[src/rtl/apb_wb_pkg.sv]
// Shared types and helpers for the APB-to-Wishbone bridge.
package apb_wb_pkg;

    typedef enum logic [1:0] {
        S_IDLE,
        S_REQ,
        S_WAIT,
        S_DONE
    } state_t;

    // Width of the per-transfer wait counter; wide enough for any TIMEOUT.
    localparam int CNT_W = 16;

    // Source lane feeding destination lane i when the lane order is reversed.
    function automatic int lane_reverse(input int i, input int lanes);
        return lanes - 1 - i;
    endfunction

endpackage

[src/rtl/byte_lane_swap.sv]
// Reverses the order of LANES equal-width lanes. Used with 8-bit lanes for
// data and with 1-bit lanes for byte enables.
module byte_lane_swap
    import apb_wb_pkg::*;
#(
    parameter int LANES  = 4,
    parameter int LANE_W = 8
) (
    input  logic [LANES*LANE_W-1:0] din,
    output logic [LANES*LANE_W-1:0] dout
);

    for (genvar i = 0; i < LANES; i++) begin : g_lane
        localparam int SRC = lane_reverse(i, LANES);
        assign dout[i*LANE_W +: LANE_W] = din[SRC*LANE_W +: LANE_W];
    end

endmodule

[src/rtl/apb_wb_bridge.sv]
// APB slave to pipelined Wishbone master bridge. One APB access becomes one
// single-beat Wishbone transfer; an address window optionally byte-reverses
// data and byte enables in both directions. A wait counter bounds every
// transfer and reports a slave error when it expires.
module apb_wb_bridge
    import apb_wb_pkg::*;
#(
    parameter int                ADDR_W     = 5,
    parameter int                DATA_W     = 32,
    parameter logic [ADDR_W-1:0] SWAP_MASK  = 5'b11000,
    parameter logic [ADDR_W-1:0] SWAP_MATCH = 5'b11000,
    parameter int                TIMEOUT    = 1023
) (
    input  logic                          clk,
    input  logic                          nreset,
    // APB slave
    input  logic [ADDR_W-1:0]             apb_PADDR,
    input  logic                          apb_PSEL,
    input  logic                          apb_PENABLE,
    input  logic                          apb_PWRITE,
    input  logic [DATA_W-1:0]             apb_PWDATA,
    input  logic [DATA_W/8-1:0]           apb_PSTRB,
    output logic                          apb_PREADY,
    output logic [DATA_W-1:0]             apb_PRDATA,
    output logic                          apb_PSLVERR,
    // Wishbone pipelined master
    output logic                          wb_cyc,
    output logic                          wb_stb,
    output logic                          wb_we,
    output logic [ADDR_W-$clog2(DATA_W/8)-1:0] wb_addr,
    output logic [DATA_W-1:0]             wb_data_o,
    output logic [DATA_W/8-1:0]           wb_sel,
    input  logic                          wb_stall,
    input  logic                          wb_ack,
    input  logic                          wb_err,
    input  logic [DATA_W-1:0]             wb_data_i
);

    localparam int                STRB_W = DATA_W / 8;
    localparam int                LSB    = $clog2(STRB_W);
    localparam logic [CNT_W-1:0]  TO_VAL = CNT_W'(TIMEOUT);

    state_t             state;
    logic [CNT_W-1:0]   cnt;
    logic               swap_q;

    logic               swap_hit;
    logic [STRB_W-1:0]  sel_raw;
    logic [STRB_W-1:0]  sel_sw;
    logic [DATA_W-1:0]  wdata_sw;
    logic [DATA_W-1:0]  rdata_sw;
    logic [DATA_W-1:0]  rdata_fix;
    logic               resp;

    assign swap_hit  = (apb_PADDR & SWAP_MASK) == SWAP_MATCH;
    assign sel_raw   = apb_PWRITE ? apb_PSTRB : '1;
    assign rdata_fix = swap_q ? rdata_sw : wb_data_i;

    // A response counts only once the strobe has been accepted; ack and err
    // together resolve to an error further down.
    assign resp = ((state == S_REQ && !wb_stall) || state == S_WAIT) &&
                  (wb_ack || wb_err);

    byte_lane_swap #(.LANES(STRB_W), .LANE_W(8)) u_wdata_swap (
        .din  (apb_PWDATA),
        .dout (wdata_sw)
    );

    byte_lane_swap #(.LANES(STRB_W), .LANE_W(1)) u_sel_swap (
        .din  (sel_raw),
        .dout (sel_sw)
    );

    byte_lane_swap #(.LANES(STRB_W), .LANE_W(8)) u_rdata_swap (
        .din  (wb_data_i),
        .dout (rdata_sw)
    );

    // Transfer FSM with all bus outputs registered.
    always_ff @(posedge clk or negedge nreset) begin
        if (!nreset) begin
            state       <= S_IDLE;
            cnt         <= '0;
            swap_q      <= 1'b0;
            wb_cyc      <= 1'b0;
            wb_stb      <= 1'b0;
            wb_we       <= 1'b0;
            wb_addr     <= '0;
            wb_data_o   <= '0;
            wb_sel      <= '0;
            apb_PREADY  <= 1'b0;
            apb_PSLVERR <= 1'b0;
            apb_PRDATA  <= '0;
        end else begin
            apb_PREADY <= 1'b0;
            case (state)
                S_IDLE: begin
                    if (apb_PSEL && apb_PENABLE) begin
                        wb_addr   <= apb_PADDR[ADDR_W-1:LSB];
                        wb_we     <= apb_PWRITE;
                        wb_data_o <= swap_hit ? wdata_sw : apb_PWDATA;
                        wb_sel    <= swap_hit ? sel_sw : sel_raw;
                        swap_q    <= swap_hit;
                        wb_cyc    <= 1'b1;
                        wb_stb    <= 1'b1;
                        cnt       <= '0;
                        state     <= S_REQ;
                    end
                end
                S_REQ, S_WAIT: begin
                    cnt <= cnt + 1'b1;
                    if (state == S_REQ && !wb_stall)
                        wb_stb <= 1'b0;
                    if (resp) begin
                        wb_cyc      <= 1'b0;
                        wb_stb      <= 1'b0;
                        apb_PREADY  <= 1'b1;
                        apb_PSLVERR <= wb_err;
                        apb_PRDATA  <= wb_err ? '0 : rdata_fix;
                        state       <= S_DONE;
                    end else if (cnt == TO_VAL) begin
                        // Give up: the slave never answered in time.
                        wb_cyc      <= 1'b0;
                        wb_stb      <= 1'b0;
                        apb_PREADY  <= 1'b1;
                        apb_PSLVERR <= 1'b1;
                        apb_PRDATA  <= '0;
                        state       <= S_DONE;
                    end else if (state == S_REQ && !wb_stall) begin
                        state <= S_WAIT;
                    end
                end
                S_DONE: begin
                    state <= S_IDLE;
                end
                default: begin
                    state <= S_IDLE;
                end
            endcase
        end
    end

endmodule

[config.mk]
export PLATFORM = asap7
export DESIGN_NAME = apb_wb_bridge
export DESIGN_NICKNAME = d
export VERILOG_FILES = /design/src/rtl/apb_wb_pkg.sv /design/src/rtl/byte_lane_swap.sv /design/src/rtl/apb_wb_bridge.sv
export SDC_FILE = /design/constraint.sdc
export NUM_CORES = 1
export LEC_CHECK = 0
export BUFFER_PORTS_ARGS = -buffer_cell BUFx2_ASAP7_75t_R
export CAP_MARGIN = 20
export CORE_MARGIN = 2
export CORE_UTILIZATION = 48
export CORNER = BC
export DETAILED_ROUTE_END_ITERATION = 8
export PLACE_DENSITY_LB_ADDON = 0.2
export SLEW_MARGIN = 25
export SYNTH_ARGS = -nofsm -noshare
export SYNTH_HDL_FRONTEND = slang
export SYNTH_SLANG_ARGS = --single-unit
[constraint.sdc]
# times in ps, capacitances in fF
create_clock -name clk -period 250 [get_ports clk]
set_clock_uncertainty 20 [all_clocks]
set_input_delay 0 -clock clk [delete_from_list [all_inputs] [get_ports clk]]
set_output_delay 0 -clock clk [all_outputs]
set_load 0.5 [all_outputs]
==> flow_summary.yaml, run 1 <==
synthesis:
  yosys_register_bits: 95
  ys_top_cells_by_count: "117 x INVx1_ASAP7_75t_R, 95 x DFFASRHQNx1_ASAP7_75t_R, 69 x OA21x2_ASAP7_75t_R"
  synthCells: 583
  avgSynthCellArea_um2: 0.134
  asyncSetResetFlopFracSynth_pct: 100
  yosys-top-cells-area: "DFFASRHQNx1_ASAP7_75t_R 46%, OA21x2_ASAP7_75t_R 9.0%, INVx1_ASAP7_75t_R 6.5%, OAI22x1_ASAP7_75t_R 6.0%, AO21x1_ASAP7_75t_R 5.4%"
  post_synth_instance_area_um2: 78.3
  most_numerous_cell_in_the_yosys_netlist: "INVx1_ASAP7_75t_R"
  count_of_cell_types_in_the_netlist: 27
  yosysTopAreaCell: "DFFASRHQNx1_ASAP7_75t_R"
  dominantRegCellSynth: "DFFASRHQNx1_ASAP7_75t_R"
  synth_seq_area_share_pct: 46.0
  synth-warning-count: 1
  synth_top_area_share_pct: 46.0
grt:
  global_route.overflow_total: 0
  grt_pass1_vias: 6675
  gr-usage-all-layers_pct: 8.82
  grtUsagem4_pct: 4.72
  busiest_layer: "M3"
  grt_max_degree: 66
  gr-usage-m2_pct: 16.6
  grt_first_pass_wirelength_um: 3270
  m3_usage_pct: 18.7
setup_path:
  worst-setup-path-type: "reg -> reg"
  cp-start-kind: "flip-flop"
  critical_path_cell_count: 7
  critical_path.n_buffers_inverters: 2
  cp-end-kind: "flip-flop"
  critical-path-max-stage-delay_ps: 58
  crit_slowest_cell: "DFFASRHQNx1_ASAP7_75t_R"
  worstPathCellList: "XOR2x2 -> OA211x2 -> AO21x2 -> AND2x4 -> BUFx6f -> OAI22x1 -> BUFx2"
  cp_data_arrival_time_ps: 264
  worst-r2r-setup-slack_ps: 3
  r2r.worst_path.cells: 7
  maximum_fanout_along_the_worst_path: 13
  critPathTopFamily: "compound AO/OA/AOI/OAI gates"
  data_required_critical_path_ps: 267
timing:
  period_needed_ps: 247
  post-route-period-util_pct: 98.9
  measured_slew_at_the_worst_slew_check_pin_ps: 124
  slew-limit-headroom_pct: 61.1
  number_of_hold_violations_in_the_final_report: 0
  achievable-frequency_mhz: 4040
  finalSetupTns_ps: 0
  finalSetupViolCount: 0
  timing.final.max_slew_violations: 0
route:
  post_drt_wl_per_cell_um: 1.95
  drtPass1Iterations: 4
  antenna_violating_nets_post_route: 0
  starting_drt_drc_count: 209
  route.detailed.drc: 0
  total_number_of_vias: 7864
  postRouteWirelength_um: 2470
  via_per_inst: 6.20
clocking:
  cts.path.max_buffers: 2
  clk_latency_ps: 50
  tritoncts_clock_tree: "built"
  worst_setup_hold_path_clk_slew_ps: 22
  cts_buffers: 9
  htree_levels: 3
  cts_root_buffer: "BUFx4_ASAP7_75t_R"
  clkSinkCount: 95
floorplanning:
  placementRows: 46
  floorplan.die_area_um2: 281
  floorplan.die.height_um: 16.8
  io_pins: 157
  initial_utilization_pct: 49.6
  die-width_um: 16.8
  fp.coreArea_um2: 158
min_path:
  hold_depth: 5
  hold_path.class: "in -> reg"
final_layout:
  postLayoutCellArea_um2: 122
  area_growth_syn_to_layout_pct: 55.9
  drive_above_1_share_pct: 57.1
  n_diodes: 0
  filler_cells_inserted: 676
  nets: 1253
status:
  status: "finished, final reports clean"
place:
  place_area_um2: 94.7
  hpwlAfterDp_um: 1420
  place.port_buffers: 154
  gp_congestion: 0.566
power:
  worst_ir_drop_on_vdd_uv: 7850
  pwr_density_cell_nw_per_um2: 24800
  power_leakage_nw: 63.5
job:
  max_cap_violations: 0
## area by class of cell
cell class	instances	area [µm²]	share of cell area, %
Clock buffer	11	1.33	1.09
Timing Repair Buffer	524	39.0	31.9
Clock inverter	5	0.481	0.394
Tap cell	92	2.68	2.20
Inverter	117	5.12	4.20
Multi-Input combinational cell	330	33.2	27.2
Sequential cell	95	36.0	29.5
Tie cell	95	4.16	3.41
## layer usage
metal  routed length [µm]  vias to the layer above
M1                      -                     2957
M2                    726                     4162
M5                    148                        0
M3                   1300                      598
M6                      0                        0
M4                    294                      147
M7                      0                        -
## sequential cells by signal (all words and copies together) (netlist names)
signal / count
apb_PRDATA: 32
apb_PREADY: 1
apb_PSLVERR: 1
cnt: 16
state: 2
swap_q: 1
wb_addr: 3
wb_cyc: 1
wb_data_o: 32
wb_sel: 4
wb_stb: 1
wb_we: 1
## power by group
group	total [mW]	switching [mW]	internal (mW)
registers	0.978	0.133	0.845
logic	1.69	0.749	0.943
clock network	0.359	0.212	0.147
total	3.03	1.09	1.94
## path summary, 6_finish.rpt
kind | start | end
setup / recovery | state[1] | apb_PRDATA[11]
hold / removal | apb_PADDR[3] | swap_q
setup reg to reg | state[1] | apb_PRDATA[11]
hold reg to reg | apb_PRDATA[15] | apb_PRDATA[15]
max in group asynchronous | nreset | wb_data_o[16]
min in group asynchronous | nreset | apb_PRDATA[21]
## cells by family (layout without fill, tap and decap cells)
family / Yosys count / count (layout) / share of synthesized area (%)
simple gates: 154 / 154 / 17.6
compound gates: 170 / 170 / 23.6
buf+inv: 157 / 657 / 11.5
flops: 95 / 95 / 46.0
other cells: 1 / 95 / 0.0559
xor+xnor: 6 / 6 / 1.23
## cells in the final DEF (no fill, tap or decap), types with 2 or more instances in the layout
cell | Yosys | layout
TIEHIx1_ASAP7_75t_R | 1 | 95
NAND2x1_ASAP7_75t_R | 38 | 38
AOI22x1_ASAP7_75t_R | 4 | 4
AND4x1_ASAP7_75t_R | 2 | 2
OR3x1_ASAP7_75t_R | 8 | 8
OR4x1_ASAP7_75t_R | 5 | 5
DFFASRHQNx1_ASAP7_75t_R | 95 | 95
INVx1_ASAP7_75t_R | 117 | 117
OR2x2_ASAP7_75t_R | 38 | 38
NOR2x1_ASAP7_75t_R | 5 | 5
AOI21x1_ASAP7_75t_R | 3 | 3
BUFx2_ASAP7_75t_R | 32 | 500
AND2x2_ASAP7_75t_R | 12 | 12
OA21x2_ASAP7_75t_R | 69 | 69
BUFx6f_ASAP7_75t_R | 2 | 7
AND3x1_ASAP7_75t_R | 40 | 40
OR5x1_ASAP7_75t_R | 3 | 3
AND2x4_ASAP7_75t_R | 2 | 2
XOR2x2_ASAP7_75t_R | 6 | 6
OAI21x1_ASAP7_75t_R | 10 | 10
BUFx3_ASAP7_75t_R | 2 | 17
BUFx4_ASAP7_75t_R | 0 | 9
OAI22x1_ASAP7_75t_R | 32 | 32
OA211x2_ASAP7_75t_R | 3 | 3
INVx5_ASAP7_75t_R | 0 | 4
AO21x1_ASAP7_75t_R | 48 | 48
## tightest hold or removal path: stages
cell	delay [ps]
BUFx2_ASAP7_75t_R	22
NAND2x1_ASAP7_75t_R	16
BUFx3_ASAP7_75t_R	21
AND2x2_ASAP7_75t_R	18
AOI21x1_ASAP7_75t_R	5
## metrics by stage
stage	hold slack, ps	worst slack (ps)	utilization [%]	power [mW]	std cells
detailed placement	-0.738	13.7	60.1	2.30	904
global route	0.0414	-1.05	77.4	3.13	1269
CTS	-34.6	1.10	69.8	2.86	1106
global placement	-1.21	14.9	60.1	2.28	904
floorplan	-36.9	22.9	-	1.97	677
finish	0.422	2.63	77.4	3.03	1269
## repair_timing
action,in CTS,in global routing
gates resized for setup,0,0
setup buffers,0,3
hold endpoints to repair,120,68
hold buffers,186,160
setup endpoints to repair,0,12
Note: power is estimated with default switching activity, not from simulation.
==> run 2: changes to the inputs <==
--- a/config.mk
+++ b/config.mk
@@ -10,6 +10,7 @@
 export CORE_MARGIN = 2
 export CORE_UTILIZATION = 48
 export CORNER = BC
+export CTS_BUF_LIST = BUFx4_ASAP7_75t_R BUFx8_ASAP7_75t_R
 export DETAILED_ROUTE_END_ITERATION = 8
 export PLACE_DENSITY_LB_ADDON = 0.2
 export SLEW_MARGIN = 25
==> run 2 against run 1 <==
  * Final cell count is 0.79% lower
  * Power is 1.8% lower
  * Register-to-register slack improved by 2 ps
  * Largest cell class unchanged
  * Clock power down 7.2%
  * Fmax grew 0.66%
  * Setup slack better by 1.6 ps
==> flow_summary.yaml, run 2 (synthesis results as in run 1) <==
setup_path:
  critical_path.n_buffers_inverters: 2
  worstPathCellList: "XOR2x2 -> OA211x2 -> AO21x2 -> AND2x4 -> BUFx6f -> OAI22x1 -> BUFx2"
  cp-start-kind: "flip-flop"
  critPathTopFamily: "compound AO/OA/AOI/OAI gates"
  data_required_critical_path_ps: 267
  critical-path-max-stage-delay_ps: 58
  worst-setup-path-type: "reg -> reg"
  cp-end-kind: "flip-flop"
  cp_data_arrival_time_ps: 263
  maximum_fanout_along_the_worst_path: 13
  crit_slowest_cell: "DFFASRHQNx1_ASAP7_75t_R"
place:
  place_ws_ps: 13.7
  placedCellCount: 904
  gp_congestion: 0.566
  place.port_buffers: 154
  hpwlAfterDp_um: 1420
power:
  total_power_mw: 2.97
  pwr_density_cell_nw_per_um2: 24600
  worst_ir_drop_on_vdd_uv: 6970
  power_leakage_nw: 62.9
final_layout:
  n_diodes: 0
  drive_above_1_share_pct: 56.7
  registers_with_the_highest_flip_flop_counts: "apb_PRDATA (32), wb_data_o (32), cnt (16)"
  nets: 1243
  final_cell_mix: "490 x BUFx2_ASAP7_75t_R, 117 x INVx1_ASAP7_75t_R, 95 x DFFASRHQNx1_ASAP7_75t_R, 95 x TIEHIx1_ASAP7_75t_R, 69 x OA21x2_ASAP7_75t_R"
  finish.cell_count_without_fillers: 1259
  area_growth_syn_to_layout_pct: 54.7
  layout.core_utilization_pct: 76.8
  layout_commonest_cell: "BUFx2_ASAP7_75t_R"
timing:
  measured_slew_at_the_worst_slew_check_pin_ps: 114
  setup_slack_ps: 4.25
  finalSetupTns_ps: 0
  timing.final.max_slew_violations: 0
  post-route-period-util_pct: 98.3
  period_needed_ps: 246
  finalSetupViolCount: 0
  number_of_hold_violations_in_the_final_report: 0
  slew-limit-headroom_pct: 64.5
  achievable-frequency_mhz: 4070
clocking:
  worst_setup_hold_path_clk_slew_ps: 23
  clkSinkCount: 95
  cts.path.max_buffers: 2
  post_cts_resize_count: 0
  htree_levels: 3
  cts_root_buffer: "BUFx4_ASAP7_75t_R"
  clk_latency_ps: 50
  tritoncts_clock_tree: "built"
  cts_buffers: 9
floorplanning:
  die-width_um: 16.8
  fp.coreArea_um2: 158
  floorplan.die_area_um2: 281
  io_pins: 157
  placementRows: 46
  floorplan.die.height_um: 16.8
  initial_utilization_pct: 49.6
grt:
  global_route.overflow_total: 0
  grt_first_pass_wirelength_um: 3270
  grt_pass1_vias: 6673
  gr-usage-all-layers_pct: 8.81
  grt_max_degree: 66
route:
  route.detailed.drc: 0
  via_per_inst: 6.18
  total_number_of_vias: 7784
  postRouteWirelength_um: 2380
  dr_wl_m3_um: 1240
  wire_length_the_detailed_router_placed_on_m2_um: 701
  antenna_violating_nets_post_route: 0
  drtPass1Iterations: 4
  post_drt_wl_per_cell_um: 1.89
  starting_drt_drc_count: 184
  routed_wire_length_on_m4_um: 302
status:
  status: "finished, final reports clean"
job:
  max_cap_violations: 0
min_path:
  hold_path.class: "in -> reg"
## run 2: changes by cell type in the layout (fill, tap and decap cells not counted), sizes merged
cell / change
BUF: -11
INV: +1
## run 2: final cells by class
type	instances	area (µm²)
Inverter	117	5.12
Tie cell	95	4.16
Clock inverter	6	0.539
Clock buffer	10	1.09
Multi-Input combinational cell	330	33.2
Timing Repair Buffer	514	38.2
Fill cell	680	36.6
Sequential cell	95	36.0
Tap cell	92	2.68
## run 2: metal layers
metal | GRT usage [%] | share of wire (%)
M2 | 16.5 | 29
M3 | 18.7 | 52
M4 | 4.38 | 13
M5 | 3.32 | 5.8
M6 | 0 | 0
M7 | 0 | 0
## run 2: worst paths after layout
path | cells after the start | slack, ps | startpoint | to
worst min-delay path | 8 | 0.5 | wb_data_i[2] | apb_PRDATA[2]
max in group asynchronous | 7 | 164 | nreset | wb_data_o[20]
min in group asynchronous | 7 | 8 | nreset | wb_data_o[7]
worst min register to register | 1 | 19 | apb_PRDATA[6] | apb_PRDATA[6]
worst max register to register | 7 | 4 | state[1] | apb_PRDATA[11]
worst max-delay path | 7 | 4 | state[1] | apb_PRDATA[11]
## run 2: worst reg2reg max path, stage delays in order (launching register included)
cell and delay, ps:
DFFASRHQNx1_ASAP7_75t_R 58, XOR2x2_ASAP7_75t_R 32, OA211x2_ASAP7_75t_R 29, AO21x2_ASAP7_75t_R 24
AND2x4_ASAP7_75t_R 18, BUFx6f_ASAP7_75t_R 19, OAI22x1_ASAP7_75t_R 17, BUFx2_ASAP7_75t_R 15
## run 2: through the flow
stage                     instance area [µm²]  hold slack (ps)
after floorplan                          82.4            -36.9
after global placement                   94.7            -1.21
after detailed placement                 94.7           -0.738
after CTS                                 110            -34.6
after global routing                      121           -0.963
final                                     121            0.450
## run 2: repair_timing
action	in CTS	in global routing
hold buffers	186	150
setup endpoints to repair	0	12
setup buffers	0	3
endpoints found under the hold margin	119	67
## run 2: report_power, final
| group | internal [mW] | switching, mW | leakage, nW |
|---|---|---|---|
| sequential | 0.845 | 0.131 | 10.8 |
| combinational | 0.927 | 0.739 | 50.8 |
| clock | 0.121 | 0.211 | 1.24 |
==> run 3: changes to the inputs <==
--- a/config.mk
+++ b/config.mk
@@ -5,6 +5,7 @@
 export SDC_FILE = /design/constraint.sdc
 export NUM_CORES = 1
 export LEC_CHECK = 0
+export ABC_AREA = 1
 export BUFFER_PORTS_ARGS = -buffer_cell BUFx2_ASAP7_75t_R
 export CAP_MARGIN = 20
 export CORE_MARGIN = 2
==> run 3 against run 2 <==
  * Final cell count up 7.9%
  * Register-to-register slack better by 3 ps
  * Fmax up 1.2%
  * Critical path depth up 2
  * Synthesized cell count up 3.9%
  * Sequential power up 15%
  * Power up 7.1%
  * Core utilization up 2.1 points
  * Clock power down 2%
  * Setup slack better by 2.9 ps
  * Global-route usage down 0.11 points
  * First-iteration DRC count down 38%
  * Critical path type unchanged
  * Critical endpoint is now apb_PRDATA[19]
==> flow_summary.yaml, run 3 <==
min_path:
  hold_path.class: "in -> reg"
final_layout:
  final-seq-area_um2: 36.0
  multi_input_area_um2: 35.9
  n_diodes: 0
  layout_commonest_cell: "BUFx2_ASAP7_75t_R"
  registers_with_the_highest_flip_flop_counts: "apb_PRDATA (32), wb_data_o (32), cnt (16)"
  filler_cells_inserted: 691
  area_growth_syn_to_layout_pct: 60.0
  final_cell_mix: "568 x BUFx2_ASAP7_75t_R, 119 x INVx1_ASAP7_75t_R, 99 x NAND2x1_ASAP7_75t_R, 95 x DFFASRHQNx1_ASAP7_75t_R, 95 x TIEHIx1_ASAP7_75t_R"
  layout.core_utilization_pct: 78.9
  nets: 1342
  drive_above_1_share_pct: 50.4
  postLayoutCellArea_um2: 129
timing:
  slew-limit-headroom_pct: 63.8
  measured_slew_at_the_worst_slew_check_pin_ps: 116
  period_needed_ps: 243
  rsz0062_at_grt: "false"
  achievable-frequency_mhz: 4120
  timing.hold.ws_ps: 2.94
  timing.final.max_slew_violations: 0
  finalSetupTns_ps: 0
  number_of_hold_violations_in_the_final_report: 0
  post-route-period-util_pct: 97.1
  finalSetupViolCount: 0
synthesis:
  synth_top_area_share_pct: 44.8
  asyncSetResetFlopFracSynth_pct: 100
  synthCells: 606
  most_numerous_cell_in_the_yosys_netlist: "INVx1_ASAP7_75t_R"
  yosysTopAreaCell: "DFFASRHQNx1_ASAP7_75t_R"
  count_of_cell_types_in_the_netlist: 28
  synth-warning-count: 1
  ys_top_cells_by_count: "119 x INVx1_ASAP7_75t_R, 99 x NAND2x1_ASAP7_75t_R, 95 x DFFASRHQNx1_ASAP7_75t_R"
  yosys-top-cells-area: "DFFASRHQNx1_ASAP7_75t_R 45%, NAND2x1_ASAP7_75t_R 11%, AO21x1_ASAP7_75t_R 7.0%, OAI21x1_ASAP7_75t_R 6.5%, INVx1_ASAP7_75t_R 6.5%"
  avgSynthCellArea_um2: 0.133
  yosys_register_bits: 95
  post_synth_instance_area_um2: 80.4
  dominantRegCellSynth: "DFFASRHQNx1_ASAP7_75t_R"
  synth_seq_area_share_pct: 44.8
power:
  seq_power_share_pct: 35.2
  power_leakage_nw: 65.5
  net-switching-power_mw: 1.24
  pwr_density_cell_nw_per_um2: 24700
  pwr-share-comb_pct: 54.5
  worst_ir_drop_on_vdd_uv: 8170
  power_switching_share_pct: 38.8
  p_int_mw: 1.95
  pwr-share-clk_pct: 10.3
setup_path:
  cp-start-kind: "flip-flop"
  worstPathCellList: "NOR2x2 -> NAND2x2 -> NOR2x2 -> INVx2 -> OAI21x1 -> NAND2x2 -> INVx6 -> OAI21x1 -> BUFx2"
  crit_slowest_cell: "DFFASRHQNx1_ASAP7_75t_R"
  cp_data_arrival_time_ps: 259
  maximum_fanout_along_the_worst_path: 33
  critical-path-max-stage-delay_ps: 55
  data_required_critical_path_ps: 266
  cp-end-kind: "flip-flop"
  worst-setup-path-type: "reg -> reg"
route:
  antenna_violating_nets_post_route: 0
  dr_wl_m3_um: 1280
  postRouteWirelength_um: 2510
  wire_length_the_detailed_router_placed_on_m2_um: 787
  route.detailed.drc: 0
  total_number_of_vias: 8155
  starting_drt_drc_count: 115
  drtPass1Iterations: 4
  post_drt_wl_per_cell_um: 1.84
  via_per_inst: 6.00
  routed_wire_length_on_m4_um: 328
floorplanning:
  die-width_um: 16.9
  io_pins: 157
  fp.coreArea_um2: 163
  floorplan.die_area_um2: 287
  floorplan.die.height_um: 16.9
  initial_utilization_pct: 49.3
  placementRows: 47
status:
  status: "finished, final reports clean"
grt:
  gr-usage-all-layers_pct: 8.70
  grt_first_pass_wirelength_um: 3270
  grt_max_degree: 42
  global_route.overflow_total: 0
  grt_pass1_vias: 6691
clocking:
  cts_buffers: 9
  tritoncts_clock_tree: "built"
  worst_setup_hold_path_clk_slew_ps: 20
  clkSinkCount: 95
  htree_levels: 3
  cts_root_buffer: "BUFx4_ASAP7_75t_R"
  clk_latency_ps: 48
  post_cts_resize_count: 0
  cts.path.max_buffers: 2
place:
  place_area_um2: 96.9
  hpwlAfterDp_um: 1420
  gp_congestion: 0.554
  place.port_buffers: 154
job:
  max_cap_violations: 0
[run 3: power groups by stage]
stage	registers, mW	logic (mW)	clock network [mW]
3_3_place_gp	1.13	1.31	0
2_1_floorplan	1.10	0.970	0
6_report	1.12	1.74	0.327
3_5_place_dp	1.13	1.33	0
4_1_cts	1.12	1.48	0.329
5_1_grt	1.13	1.82	0.344
[run 3: logic make-up after synthesis]
kind of cell | synth area share [%]
buffers and inverters | 10.6
AND/OR/NAND/NOR | 20.4
AO/OA/AOI/OAI | 23.8
flip-flops | 44.8
XOR/XNOR | 0.399
other | 0.0544
[run 3: cell type report]
type	instances	area share, %
repair buffers	581	33.2
tie cells	95	3.23
inverters	125	4.36
multi-input cells	354	27.9
clock buffers	14	1.17
clock inverters	1	0.0453
well taps	94	2.13
flip-flops and latches	95	28.0
[run 3: stage by stage]
step	total power, mW	setup WS, ps	std cells
2_1_floorplan	2.07	32.0	700
3_5_place_dp	2.46	15.0	929
6_report	3.18	7.15	1359
3_3_place_gp	2.44	21.0	929
4_1_cts	2.92	1.72	1136
5_1_grt	3.30	0.116	1359
[run 3: per-layer routing]
metal | global-route usage, % | vias up | share of wire [%]
M2 | 18.2 | 4309 | 31
M4 | 3.73 | 100 | 13
M5 | 2.82 | 0 | 4.2
M3 | 17.7 | 636 | 51
M1 | - | 3110 | -
M7 | 0 | - | 0
M6 | 0 | 0 | 0
[run 3: worst paths after layout]
| path | startpoint | cells past startpoint | endpoint | slack (ps) |
|---|---|---|---|---|
| max | cnt[1] | 9 | apb_PRDATA[19] | 7 |
| min | wb_data_i[22] | 8 | apb_PRDATA[22] | 3 |
| max reg2reg | cnt[1] | 9 | apb_PRDATA[19] | 7 |
| min reg2reg | apb_PRDATA[26] | 1 | apb_PRDATA[26] | 19 |
| max in group asynchronous | nreset | 7 | cnt[4] | 167 |
| min in group asynchronous | nreset | 7 | wb_data_o[9] | 7 |
[run 3: worst max-delay path, delay by kind of cell, from the launching register on]
kind / cells / cell delay, ps
compound gates: 2 / 28
flops: 1 / 55
buf+inv: 3 / 44
simple gates: 4 / 75
[run 3: what timing repair did]
item / CTS / global route
setup buffers: 0 / 1
endpoints found under the setup margin: 0 / 3
hold buffers: 192 / 222
endpoints found under the hold margin: 189 / 90
